`src/rtl/man_frame_tx.sv`:
```
// man_frame_tx: ISO14443A PICC->PCD frame serializer feeding the Manchester encoder.
//
// Builds a frame from a valid/ready byte stream: SOF bit (1), then each byte
// LSB-first followed by its odd parity bit, then a guard gap with the encoder
// disabled. Every bit is held for ETU_CLKS clocks, and enable only toggles on
// ETU boundaries so the encoder's half-ETU timing stays aligned.
//
// Optional build macro: MAN_TX_CRC_EN appends CRC_A (init 0x6363, reflected
// poly 0x8408) as two extra parity-protected bytes, low byte first.
//
// Ports:
//   clk          in   clock (fc/16), rising edge
//   rst          in   synchronous reset, active-high
//   in_start     in   1-cycle frame start pulse, honoured only when idle
//   in_byte      in   data byte
//   in_valid     in   in_byte/in_last valid
//   in_last      in   current byte is the final data byte
//   in_ready     out  byte taken this cycle when in_valid & in_ready
//   out_enable   out  encoder enable, high for the modulated frame
//   out_data     out  encoder data bit, constant for an ETU
//   busy         out  frame in progress
//   done         out  1-cycle pulse, frame completed
//   err_underrun out  1-cycle pulse, frame aborted (no byte at a ready slot)
module man_frame_tx #(
    parameter int ETU_CLKS   = 8,   // clocks per bit, >= 2
    parameter int GUARD_ETUS = 1    // ETUs with enable low before done, >= 1
) (
    input  logic       clk,
    input  logic       rst,
    input  logic       in_start,
    input  logic [7:0] in_byte,
    input  logic       in_valid,
    input  logic       in_last,
    output logic       in_ready,
    output logic       out_enable,
    output logic       out_data,
    output logic       busy,
    output logic       done,
    output logic       err_underrun
);
    localparam int CW = (ETU_CLKS > 2) ? $clog2(ETU_CLKS) : 1;
    localparam int GW = (GUARD_ETUS > 2) ? $clog2(GUARD_ETUS) : 1;

    typedef enum logic [2:0] {IDLE, SOF, DATA, PAR, GUARD} state_e;

    state_e        state_q, state_d;
    logic [CW-1:0] cnt_q, cnt_d;
    logic [2:0]    bit_q, bit_d;
    logic [7:0]    byte_q, byte_d;
    logic          last_q, last_d;
    logic [GW-1:0] grd_q, grd_d;
    logic          done_q, done_d;
    logic          err_q, err_d;
    logic          etu_end;
`ifdef MAN_TX_CRC_EN
    logic [15:0]   crc_q, crc_d;
    logic [1:0]    crcph_q, crcph_d;  // 0: data bytes, 1: CRC low, 2: CRC high
    logic          crc_fb;
`endif

    assign etu_end = (cnt_q == CW'(ETU_CLKS - 1));

    // State register
    always_ff @(posedge clk) begin
        if (rst) begin
            state_q <= IDLE;
            cnt_q   <= '0;
            bit_q   <= '0;
            byte_q  <= '0;
            last_q  <= 1'b0;
            grd_q   <= '0;
            done_q  <= 1'b0;
            err_q   <= 1'b0;
`ifdef MAN_TX_CRC_EN
            crc_q   <= 16'h6363;
            crcph_q <= '0;
`endif
        end else begin
            state_q <= state_d;
            cnt_q   <= cnt_d;
            bit_q   <= bit_d;
            byte_q  <= byte_d;
            last_q  <= last_d;
            grd_q   <= grd_d;
            done_q  <= done_d;
            err_q   <= err_d;
`ifdef MAN_TX_CRC_EN
            crc_q   <= crc_d;
            crcph_q <= crcph_d;
`endif
        end
    end

    // Next-state logic. Every exit from a busy state happens at etu_end, so
    // the counter is already back at 0 whenever IDLE is re-entered.
    always_comb begin
        state_d = state_q;
        bit_d   = bit_q;
        byte_d  = byte_q;
        last_d  = last_q;
        grd_d   = grd_q;
        done_d  = 1'b0;
        err_d   = 1'b0;
        cnt_d   = (state_q == IDLE || etu_end) ? '0 : cnt_q + 1'b1;
`ifdef MAN_TX_CRC_EN
        crc_d   = crc_q;
        crcph_d = crcph_q;
        crc_fb  = crc_q[0] ^ byte_q[bit_q];
`endif
        case (state_q)
            IDLE: begin
                if (in_start) begin
                    state_d = SOF;
`ifdef MAN_TX_CRC_EN
                    crc_d   = 16'h6363;
                    crcph_d = '0;
`endif
                end
            end
            SOF: begin
                if (etu_end) begin
                    if (in_valid) begin
                        state_d = DATA;
                        byte_d  = in_byte;
                        last_d  = in_last;
                        bit_d   = '0;
                    end else begin
                        state_d = IDLE;
                        err_d   = 1'b1;
                    end
                end
            end
            DATA: begin
                if (etu_end) begin
`ifdef MAN_TX_CRC_EN
                    // CRC covers data bits only, not the appended CRC bytes
                    if (crcph_q == 2'd0)
                        crc_d = {1'b0, crc_q[15:1]} ^ (crc_fb ? 16'h8408 : 16'h0000);
`endif
                    bit_d = bit_q + 3'd1;
                    if (bit_q == 3'd7) state_d = PAR;
                end
            end
            PAR: begin
                if (etu_end) begin
                    if (!last_q) begin
                        if (in_valid) begin
                            state_d = DATA;
                            byte_d  = in_byte;
                            last_d  = in_last;
                            bit_d   = '0;
                        end else begin
                            state_d = IDLE;
                            err_d   = 1'b1;
                        end
                    end else begin
`ifdef MAN_TX_CRC_EN
                        // last_q stays set, so CRC bytes never raise in_ready
                        if (crcph_q == 2'd0) begin
                            state_d = DATA;
                            byte_d  = crc_q[7:0];
                            bit_d   = '0;
                            crcph_d = 2'd1;
                        end else if (crcph_q == 2'd1) begin
                            state_d = DATA;
                            byte_d  = crc_q[15:8];
                            bit_d   = '0;
                            crcph_d = 2'd2;
                        end else begin
                            state_d = GUARD;
                            grd_d   = '0;
                        end
`else
                        state_d = GUARD;
                        grd_d   = '0;
`endif
                    end
                end
            end
            GUARD: begin
                if (etu_end) begin
                    if (grd_q == GW'(GUARD_ETUS - 1)) begin
                        state_d = IDLE;
                        done_d  = 1'b1;
                    end else begin
                        grd_d = grd_q + 1'b1;
                    end
                end
            end
            default: state_d = IDLE;
        endcase
    end

    // Outputs decoded from registered state only
    always_comb begin
        out_enable   = 1'b0;
        out_data     = 1'b0;
        in_ready     = 1'b0;
        busy         = (state_q != IDLE);
        done         = done_q;
        err_underrun = err_q;
        case (state_q)
            SOF: begin
                out_enable = 1'b1;
                out_data   = 1'b1;
                in_ready   = etu_end;
            end
            DATA: begin
                out_enable = 1'b1;
                out_data   = byte_q[bit_q];
            end
            PAR: begin
                out_enable = 1'b1;
                out_data   = ~^byte_q;
                in_ready   = etu_end & ~last_q;
            end
            default: ;
        endcase
    end
endmodule

```
`config.mk`:
```
export PLATFORM = ihp-sg13g2
export DESIGN_NAME = man_frame_tx
export DESIGN_NICKNAME = d
export VERILOG_FILES = /design/src/rtl/man_frame_tx.sv
export SDC_FILE = /design/constraint.sdc
export NUM_CORES = 1
export LEC_CHECK = 0
export BUFFER_PORTS_ARGS = -buffer_cell sg13g2_buf_2
export CORE_AREA = 17 17 80 83
export DETAILED_ROUTE_END_ITERATION = 7
export DIE_AREA = 0 0 97 100
export GPL_ROUTABILITY_DRIVEN = 0
export PLACE_DENSITY_LB_ADDON = 0.12
export SLEW_MARGIN = 10
export SYNTH_ARGS = -nofsm -noshare
export SYNTH_HDL_FRONTEND = slang
export SYNTH_SLANG_ARGS = --single-unit
```
`constraint.sdc`:
```
create_clock -name clk -period 1.4 [get_ports clk]
set_input_delay 0.28 -clock clk [delete_from_list [all_inputs] [get_ports clk]]
set_output_delay 0.28 -clock clk [all_outputs]
set_load 0.05 [all_outputs]
```
==> metrics.cfg, run 1 <==
[outcome]
outcome = complete, no violations

[die]
die_width_um = 97
num_rows = 16
tap_cells = 0
initial_core_util_pct = 52.40
boundaryPins = 19
fp.dieH_um = 100
dieArea_sq_um = 9700
design.core.area_sq_um = 3774

[critical_path]
crit_arrival_ns = 1.07
max_stage_delay_ns = 0.29
cp.required_ns = 1.12
endpoint_kind = output port
cp_slowest_cell = dfrbpq_1
cp_max_fo = 8
crit_type = reg -> out
path_cells = mux4_1 -> o21ai_1 -> a21oi_2 -> buf_8
start_kind = register
crit_family = flip-flops
critPathBufInv = 1

[clock_network]
cts_tree = built
cts_max_level = 2
clock_path_buffers = 2
clk_pin_slew_worst_paths_ns = 0.06
cts_root_buffer = buf_2
cts_buffers = 5
clkSinkCount = 20
clkLatencyLatePin_ns = 0.19
ctsHoldBuffers = 0

[global_routing]
overflow = 0
grt_pass1_vias = 960
grt_max_degree = 9
grt_pass1_wl_um = 5565
track_usage_pct = 5.471
antenna_found_initial = 0

[timing]
fin_crit_ns = 1.355
drv_fanout = 0
whs_ns = 0.2534
rsz0062_at_grt = true
maxSlewViolCount = 0
final-hold-violation-count = 0
post-route-period-util_pct = 96.76
max_freq_mhz = 738.2
worstMarginPinSlew_ns = 0.3038
relSlewSlack_pct = 87.88
setup_viol = 0
clock_skew_ns = 0.006266

[synth]
synth.top_cell.area_share_pct = 49.54
synthCells = 124
synth_area_leader_cell = dfrbpq_1
synth.distinct_cells = 27
synth_seq_cells = 20
seq_area_frac_synth_pct = 49.54
ys_top_cells_by_area = dfrbpq_1 50%, nand2_1 8.1%, a21oi_1 7.8%
syn_avg_cell_area_sq_um = 15.95
yosysWarnings = 1
syn_area_sq_um = 1978

[cells_and_area]
diodes = 0
finalNonFillerCells = 168
n_fill_cell = 217
fin_nets = 183
final_layout_size_suffix_gt1_share_pct = 19.64
area_growth_syn_to_layout_pct = 19.36

[routing]
drt_first_pass_iters = 4
wl_per_cell_um = 20.29
vias_per_cell = 5.530
num_vias = 929
drt-initial-drc-count = 61
routed_wl_um = 3409
final_antenna_net_count = 0
drc = 0

[placement]
dp.cells = 162
io_buffers = 18
hpwl_um = 2634

[power]
seqPwrFrac_pct = 76.0
p_switching_uw = 157.6
power_density_nw_per_um2 = 432.5
ir_drop_uv = 4701
p_sw_share_pct = 15.44
cellLeakagePower_nw = 93.85
power_frac_clock_pct = 18.9
comb_power_share_pct = 5.1
p_int_uw = 863.1

[hold_path]
hold_class = in -> reg

[run]
cap_violations = 0

[worst reg2reg max path: cells and delay by family (launching register included)]
kind | cells | stage delay, ns
AND/OR/NAND/NOR | 3 | 0.56
flip-flops | 1 | 0.25
buffers and inverters | 2 | 0.22
AO/OA/AOI/OAI | 1 | 0.08
[final cells by class]
class / count / area [sq um] / area share, %
clock buffers: 5 / 45.36 / 1.922
tie cells: 20 / 145.2 / 6.149
multi-input cells: 94 / 930.8 / 39.43
flip-flops and latches: 20 / 988.8 / 41.89
repair buffers: 25 / 228.6 / 9.685
inverters: 4 / 21.77 / 0.9224
[worst paths after layout]
kind / depth (start not counted) / slack, ns / end / from
worst max-delay path: 4 / 0.05 / out_data / bit_q[0]
worst min-delay path: 3 / 0.25 / byte_q[1] / in_byte[1]
worst max register to register: 6 / 0.16 / byte_q[2] / state_q[0]
worst min register to register: 1 / 0.32 / cnt_q[0] / cnt_q[0]
[state kept, by name, summed over array words and instances, names as in the netlist]
signal,flops
bit_q,3
byte_q,8
cnt_q,3
done,1
err_underrun,1
last_q,1
state_q,3
[power by group through the flow]
stage / sequential (mW) / combinational (mW) / clock (mW)
after floorplan: 0.787 / 0.0281 / 0
after CTS: 0.774 / 0.0481 / 0.199
after detailed placement: 0.788 / 0.0479 / 0
after global routing: 0.773 / 0.0570 / 0.228
after global placement: 0.788 / 0.0470 / 0
final: 0.775 / 0.0525 / 0.193
[cells by family after synthesis]
kind of cell | count (synthesis) | synth area share, %
compound gates | 26 | 12.39
xor+xnor | 9 | 6.606
buf+inv | 9 | 3.303
flops | 20 | 49.54
mux | 2 | 2.844
other cells | 1 | 0.3670
simple gates | 57 | 24.95
[cells in the mapped netlist, drive strengths merged]
library cell,number
a21o,1
a21oi,17
a221oi,1
and2,5
buf,5
dfrbpq,20
inv,4
mux2,1
mux4,1
nand2,23
nand2b,2
nand3,6
nand3b,1
nand4,1
nor2,7
nor2b,3
nor3,7
o21ai,7
or3,1
or4,1
tiehi,1
xnor2,8
xor2,1
[per-layer routing]
layer   share of wire [%]  routed length, um  GRT usage, %  up-vias
Metal2                 56               1901         14.76      412
Metal3                 43               1450         8.128       14
Metal1                  -                  -             -      503
Metal4                1.7                 57             0        0
Metal5                  0                  0             0        -
[metrics by stage]
stage | util, % | power [mW] | area, sq um | setup TNS [ns] | worst slack [ns]
after global routing | 62.55 | 1.058 | 2361 | -0.02431 | -0.02431
after CTS | 61.59 | 1.021 | 2324 | 0 | 0.01662
after floorplan | - | 0.8154 | 2116 | 0 | 0.1813
final | 62.55 | 1.021 | 2361 | 0 | 0.04538
after global placement | 60.38 | 0.8353 | 2279 | 0 | 0.2503
after detailed placement | 60.38 | 0.8363 | 2279 | 0 | 0.2221
[timing repair]
item / in CTS / in global routing
setup buffers: 0 / 1
setup endpoints to repair: 0 / 2
resized for setup: 0 / 8
[layout by cell type (no fill, tap or decap), drive strengths merged, types with 4 or more instances in the layout]
| cell type | count |
|---|---|
| o21ai | 7 |
| xnor2 | 8 |
| inv | 4 |
| nand2 | 23 |
| tiehi | 20 |
| nor2 | 7 |
| a21oi | 17 |
| dfrbpq | 20 |
| nor3 | 7 |
| nand3 | 6 |
| buf | 30 |
| and2 | 5 |
Note: power is estimated with default switching activity, not from simulation.
==> inputs of run 2 (changes only) <==
Settings changed: CTS_BUF_LIST set to sg13g2_buf_8.
Clock period 1.4 ns to 1.58 ns, I/O delays scaled along.
==> metrics.cfg, run 2 (synthesized netlist as in run 1, its figures left out) <==
[cells_and_area]
diodes = 0  ; unchanged
final_core_util_pct = 63.32  ; +0.77 points
fin_nets = 181  ; -1.1%
final_common_cell = nand2_1
regMostFlops = byte_q
largest_reg_flops = 8  ; unchanged
final_layout_size_suffix_gt1_share_pct = 16.27  ; -3.4 points
finalNonFillerCells = 166  ; -1.2%
final_cell_mix = 22 x nand2_1, 20 x dfrbpq_1, 20 x tiehi
fin_area_sq_um = 2390  ; +1.2%
area_growth_syn_to_layout_pct = 20.83

[routing]
routed_wl_um = 3308  ; -3.0%
drc = 0  ; unchanged
num_vias = 917  ; -1.3%
final_antenna_net_count = 0  ; unchanged
wl_per_cell_um = 19.93  ; -1.8%
vias_per_cell = 5.524  ; -0.10%
drt-initial-drc-count = 73  ; +20%
drt_first_pass_iters = 4  ; unchanged

[timing]
final-hold-violation-count = 0  ; unchanged
maxSlewViolCount = 0  ; unchanged
rsz0062_at_grt = false
setup_viol = 0  ; unchanged
post-route-period-util_pct = 85.04
fin_crit_ns = 1.344
whs_ns = 0.3057  ; +0.05236 ns
tns_ns = 0  ; unchanged
max_freq_mhz = 744.2
worstMarginPinSlew_ns = 0.3773  ; +0.07351 ns
relSlewSlack_pct = 84.95  ; -2.9 points
clock_skew_ns = 0.001336  ; -0.004930 ns
drv_fanout = 0  ; unchanged

[critical_path]
endpoint_kind = output port
cp_max_fo = 7  ; -1
cp.required_ns = 1.26  ; +0.14 ns
crit_arrival_ns = 1.03  ; -0.04 ns
start_kind = register
crit_type = reg -> out

[die]
die_width_um = 97  ; unchanged
tap_cells = 0  ; unchanged
design.core.area_sq_um = 3774  ; unchanged
num_rows = 16  ; unchanged
initial_core_util_pct = 52.40  ; unchanged
fp.dieH_um = 100  ; unchanged
dieArea_sq_um = 9700  ; unchanged
boundaryPins = 19  ; unchanged

[clock_network]
cts_max_level = 2  ; unchanged
cts_tree = built
clk_pin_slew_worst_paths_ns = 0.02  ; -0.04 ns
clkSinkCount = 20  ; unchanged
cts_buffers = 5  ; unchanged
clock_path_buffers = 2  ; unchanged
cts_setup_buffers = 0  ; unchanged
cts_resized = 0  ; unchanged
cts_root_buffer = buf_8
ctsHoldBuffers = 0  ; unchanged
clkLatencyLatePin_ns = 0.14  ; -0.05 ns

[global_routing]
grt_pass1_vias = 917  ; -4.5%
grt_util_metal4_pct = 0.2131  ; +0.21 points
track_usage_pct = 5.271  ; -0.20 points
grt_max_degree = 9  ; unchanged
overflow = 0  ; unchanged
grt_util_metal2_pct = 13.48  ; -1.3 points
grtUsagemetal3_pct = 8.204  ; +0.076 points
grt_busiest_layer = Metal2
grt_pass1_wl_um = 5241  ; -5.8%
antenna_found_initial = 0  ; unchanged

[placement]
dp.cells = 161  ; -0.62%
io_buffers = 18  ; unchanged
dpl_cell_area_sq_um = 2272  ; -0.32%
hpwl_um = 2614  ; -0.76%

[hold_path]
hold_class = reg -> reg

[run]
cap_violations = 0  ; unchanged

[outcome]
outcome = complete, no violations

[power]
cellLeakagePower_nw = 95.94  ; +2.2%
power_density_nw_per_um2 = 455.4  ; +5.3%
ir_drop_uv = 8462  ; +80%

[run 2: critical path, stage by stage (launching register included)]
cell      delay (ns)
dfrbpq_1        0.23
mux2_1          0.16
nor2b_1         0.03
a221oi_1        0.16
o21ai_1         0.07
a21oi_1         0.08
buf_2           0.16
[run 2: cell type report]
type / count / area [sq um]
Clock buffer: 5 / 117.9
Timing Repair Buffer: 23 / 199.6
Sequential cell: 20 / 979.8
Multi-Input combinational cell: 94 / 925.3
Tie cell: 20 / 145.2
Inverter: 4 / 21.77
Fill cell: 202 / 1384
[run 2: layer usage]
layer | part of all wire, % | routed length [um]
Metal5 | 0 | 0
Metal3 | 41 | 1358
Metal2 | 55 | 1818
Metal4 | 3.9 | 130
[run 2: power breakdown]
part | total (mW) | internal (mW) | switching (mW)
registers | 0.693 | 0.690 | 0.00324
clock network | 0.352 | 0.232 | 0.119
logic | 0.0433 | 0.0152 | 0.0281
total | 1.09 | 0.938 | 0.150
[run 2: final timing paths]
path / start / slack (ns) / cells past startpoint / end
max: bit_q[1] / 0.24 / 6 / out_data
min: cnt_q[0] / 0.31 / 1 / cnt_q[0]
max reg2reg: state_q[0] / 0.37 / 5 / byte_q[0]
min reg2reg: cnt_q[0] / 0.31 / 1 / cnt_q[0]
[run 2: metrics by stage]
stage	total power, mW	worst slack, ns
floorplan	0.7225	0.3253
global placement	0.7402	0.4051
detailed placement	0.7408	0.3739
CTS	1.098	0.2286
global route	1.125	0.1515
finish	1.088	0.2363
==> inputs of run 3 (changes only) <==
Settings changed: CORE_AREA 17 17 80 83 to unset, CORE_MARGIN set to 17, CORE_UTILIZATION set to 45, DIE_AREA 0 0 97 100 to unset.
==> metrics.cfg, run 3 (synthesized netlist as in run 1, its figures left out) <==
[critical_path]
crit_type = reg -> out
endpoint_kind = output port
cp_max_fo = 3  ; -4
cp.required_ns = 1.26  ; about the same
crit_arrival_ns = 1.03  ; about the same
start_kind = register

[run]
cap_violations = 0  ; unchanged

[die]
boundaryPins = 19  ; unchanged
fp.dieH_um = 100.3  ; +0.30%
tap_cells = 0  ; unchanged
die_width_um = 100.3  ; +3.4%
num_rows = 17  ; +1
dieArea_sq_um = 10060  ; +3.7%
design.core.area_sq_um = 4226  ; +12%
initial_core_util_pct = 46.80  ; -5.6 points

[timing]
fin_crit_ns = 1.348  ; +0.004326 ns
relSlewSlack_pct = 84.73  ; -0.23 points
clock_skew_ns = 0.001276  ; -0.00006031 ns
worstMarginPinSlew_ns = 0.3830  ; +0.005659 ns
tns_ns = 0  ; unchanged
max_freq_mhz = 741.8  ; -0.32%
setup_viol = 0  ; unchanged
final-hold-violation-count = 0  ; unchanged
rsz0062_at_grt = false
post-route-period-util_pct = 85.32  ; +0.27 points
maxSlewViolCount = 0  ; unchanged
drv_fanout = 0  ; unchanged

[routing]
drt-initial-drc-count = 59  ; -19%
drc = 0  ; unchanged
routed_wl_um = 3251  ; -1.7%
final_antenna_net_count = 0  ; unchanged
drt_first_pass_iters = 4  ; unchanged
num_vias = 893  ; -2.6%
vias_per_cell = 5.380  ; -2.6%
wl_per_cell_um = 19.58  ; -1.7%

[clock_network]
cts_buffers = 5  ; unchanged
clk_pin_slew_worst_paths_ns = 0.02  ; about the same
clkLatencyLatePin_ns = 0.14  ; about the same
cts_root_buffer = buf_8
cts_setup_buffers = 0  ; unchanged
cts_resized = 0  ; unchanged
ctsHoldBuffers = 0  ; unchanged
clkSinkCount = 20  ; unchanged
cts_max_level = 2  ; unchanged
cts_tree = built
clock_path_buffers = 2  ; unchanged

[cells_and_area]
largest_reg_flops = 8  ; unchanged
area_growth_syn_to_layout_pct = 20.83  ; unchanged
final_common_cell = nand2_1
fin_nets = 181  ; unchanged
regMostFlops = byte_q
final_cell_mix = 22 x nand2_1, 20 x dfrbpq_1, 20 x tiehi
n_fill_cell = 251  ; +24%
final_layout_size_suffix_gt1_share_pct = 16.27  ; unchanged
diodes = 0  ; unchanged

[global_routing]
track_usage_pct = 5.099  ; -0.17 points
grt_pass1_wl_um = 5364  ; +2.3%
antenna_found_initial = 0  ; unchanged
overflow = 0  ; unchanged
grt_max_degree = 9  ; unchanged
grt_pass1_vias = 914  ; -0.33%

[outcome]
outcome = complete, no violations

[power]
power_density_nw_per_um2 = 457.0  ; +0.35%
power.total_mw = 1.092  ; +0.35%
cellLeakagePower_nw = 121.3  ; +26%
ir_drop_uv = 6279  ; -26%

[hold_path]
hold_class = reg -> reg

[placement]
hpwl_um = 2496  ; -4.5%
io_buffers = 18  ; unchanged

==> run 3: routing by layer <==
metal / wire, um / share of wire (%) / up-vias / global-route usage [%]
Metal5: 24 / 0.74 / - / 0
Metal4: 23 / 0.71 / 3 / 0
Metal3: 1354 / 42 / 5 / 7.579
Metal2: 1848 / 57 / 383 / 13.58
Metal1: - / - / 502 / -
==> run 3: worst paths after layout <==
path / from / slack, ns / cells past startpoint / to
worst max-delay path: byte_q[4] / 0.23 / 6 / out_data
worst min-delay path: cnt_q[0] / 0.31 / 1 / cnt_q[0]
worst max register to register: state_q[0] / 0.39 / 5 / byte_q[2]
worst min register to register: cnt_q[0] / 0.31 / 1 / cnt_q[0]
==> run 3: area by class of cell <==
| type | instances | area, sq um | area share, % |
|---|---|---|---|
| Inverter | 4 | 21.77 | 0.9112 |
| Sequential cell | 20 | 979.8 | 41.00 |
| Timing Repair Buffer | 23 | 199.6 | 8.352 |
| Tie cell | 20 | 145.2 | 6.074 |
| Multi-Input combinational cell | 94 | 925.3 | 38.72 |
| Clock buffer | 5 | 117.9 | 4.935 |
==> run 3: stage by stage <==
stage / instance area (sq um) / hold WS [ns] / worst slack [ns] / util (%) / instances
after floorplan: 2116 / 0.2750 / 0.3253 / - / 143
after global placement: 2272 / 0.2961 / 0.3889 / 53.76 / 161
after detailed placement: 2272 / 0.2990 / 0.3575 / 53.76 / 161
after CTS: 2390 / 0.3105 / 0.2018 / 56.55 / 166
after global routing: 2390 / 0.3334 / 0.1192 / 56.55 / 166
final: 2390 / 0.3069 / 0.2320 / 56.55 / 166
==> run 3: critical path, stage by stage, from the launching register on <==
cell	delay, ns
dfrbpq_1	0.21
xnor2_1	0.12
xnor2_1	0.14
xnor2_1	0.12
o21ai_1	0.07
a21oi_1	0.08
buf_2	0.16
==> run 3: report_power, final <==
| group | internal [mW] | switching [mW] |
|---|---|---|
| combinational | 0.0152 | 0.0275 |
| sequential | 0.690 | 0.00328 |
| clock | 0.233 | 0.123 |
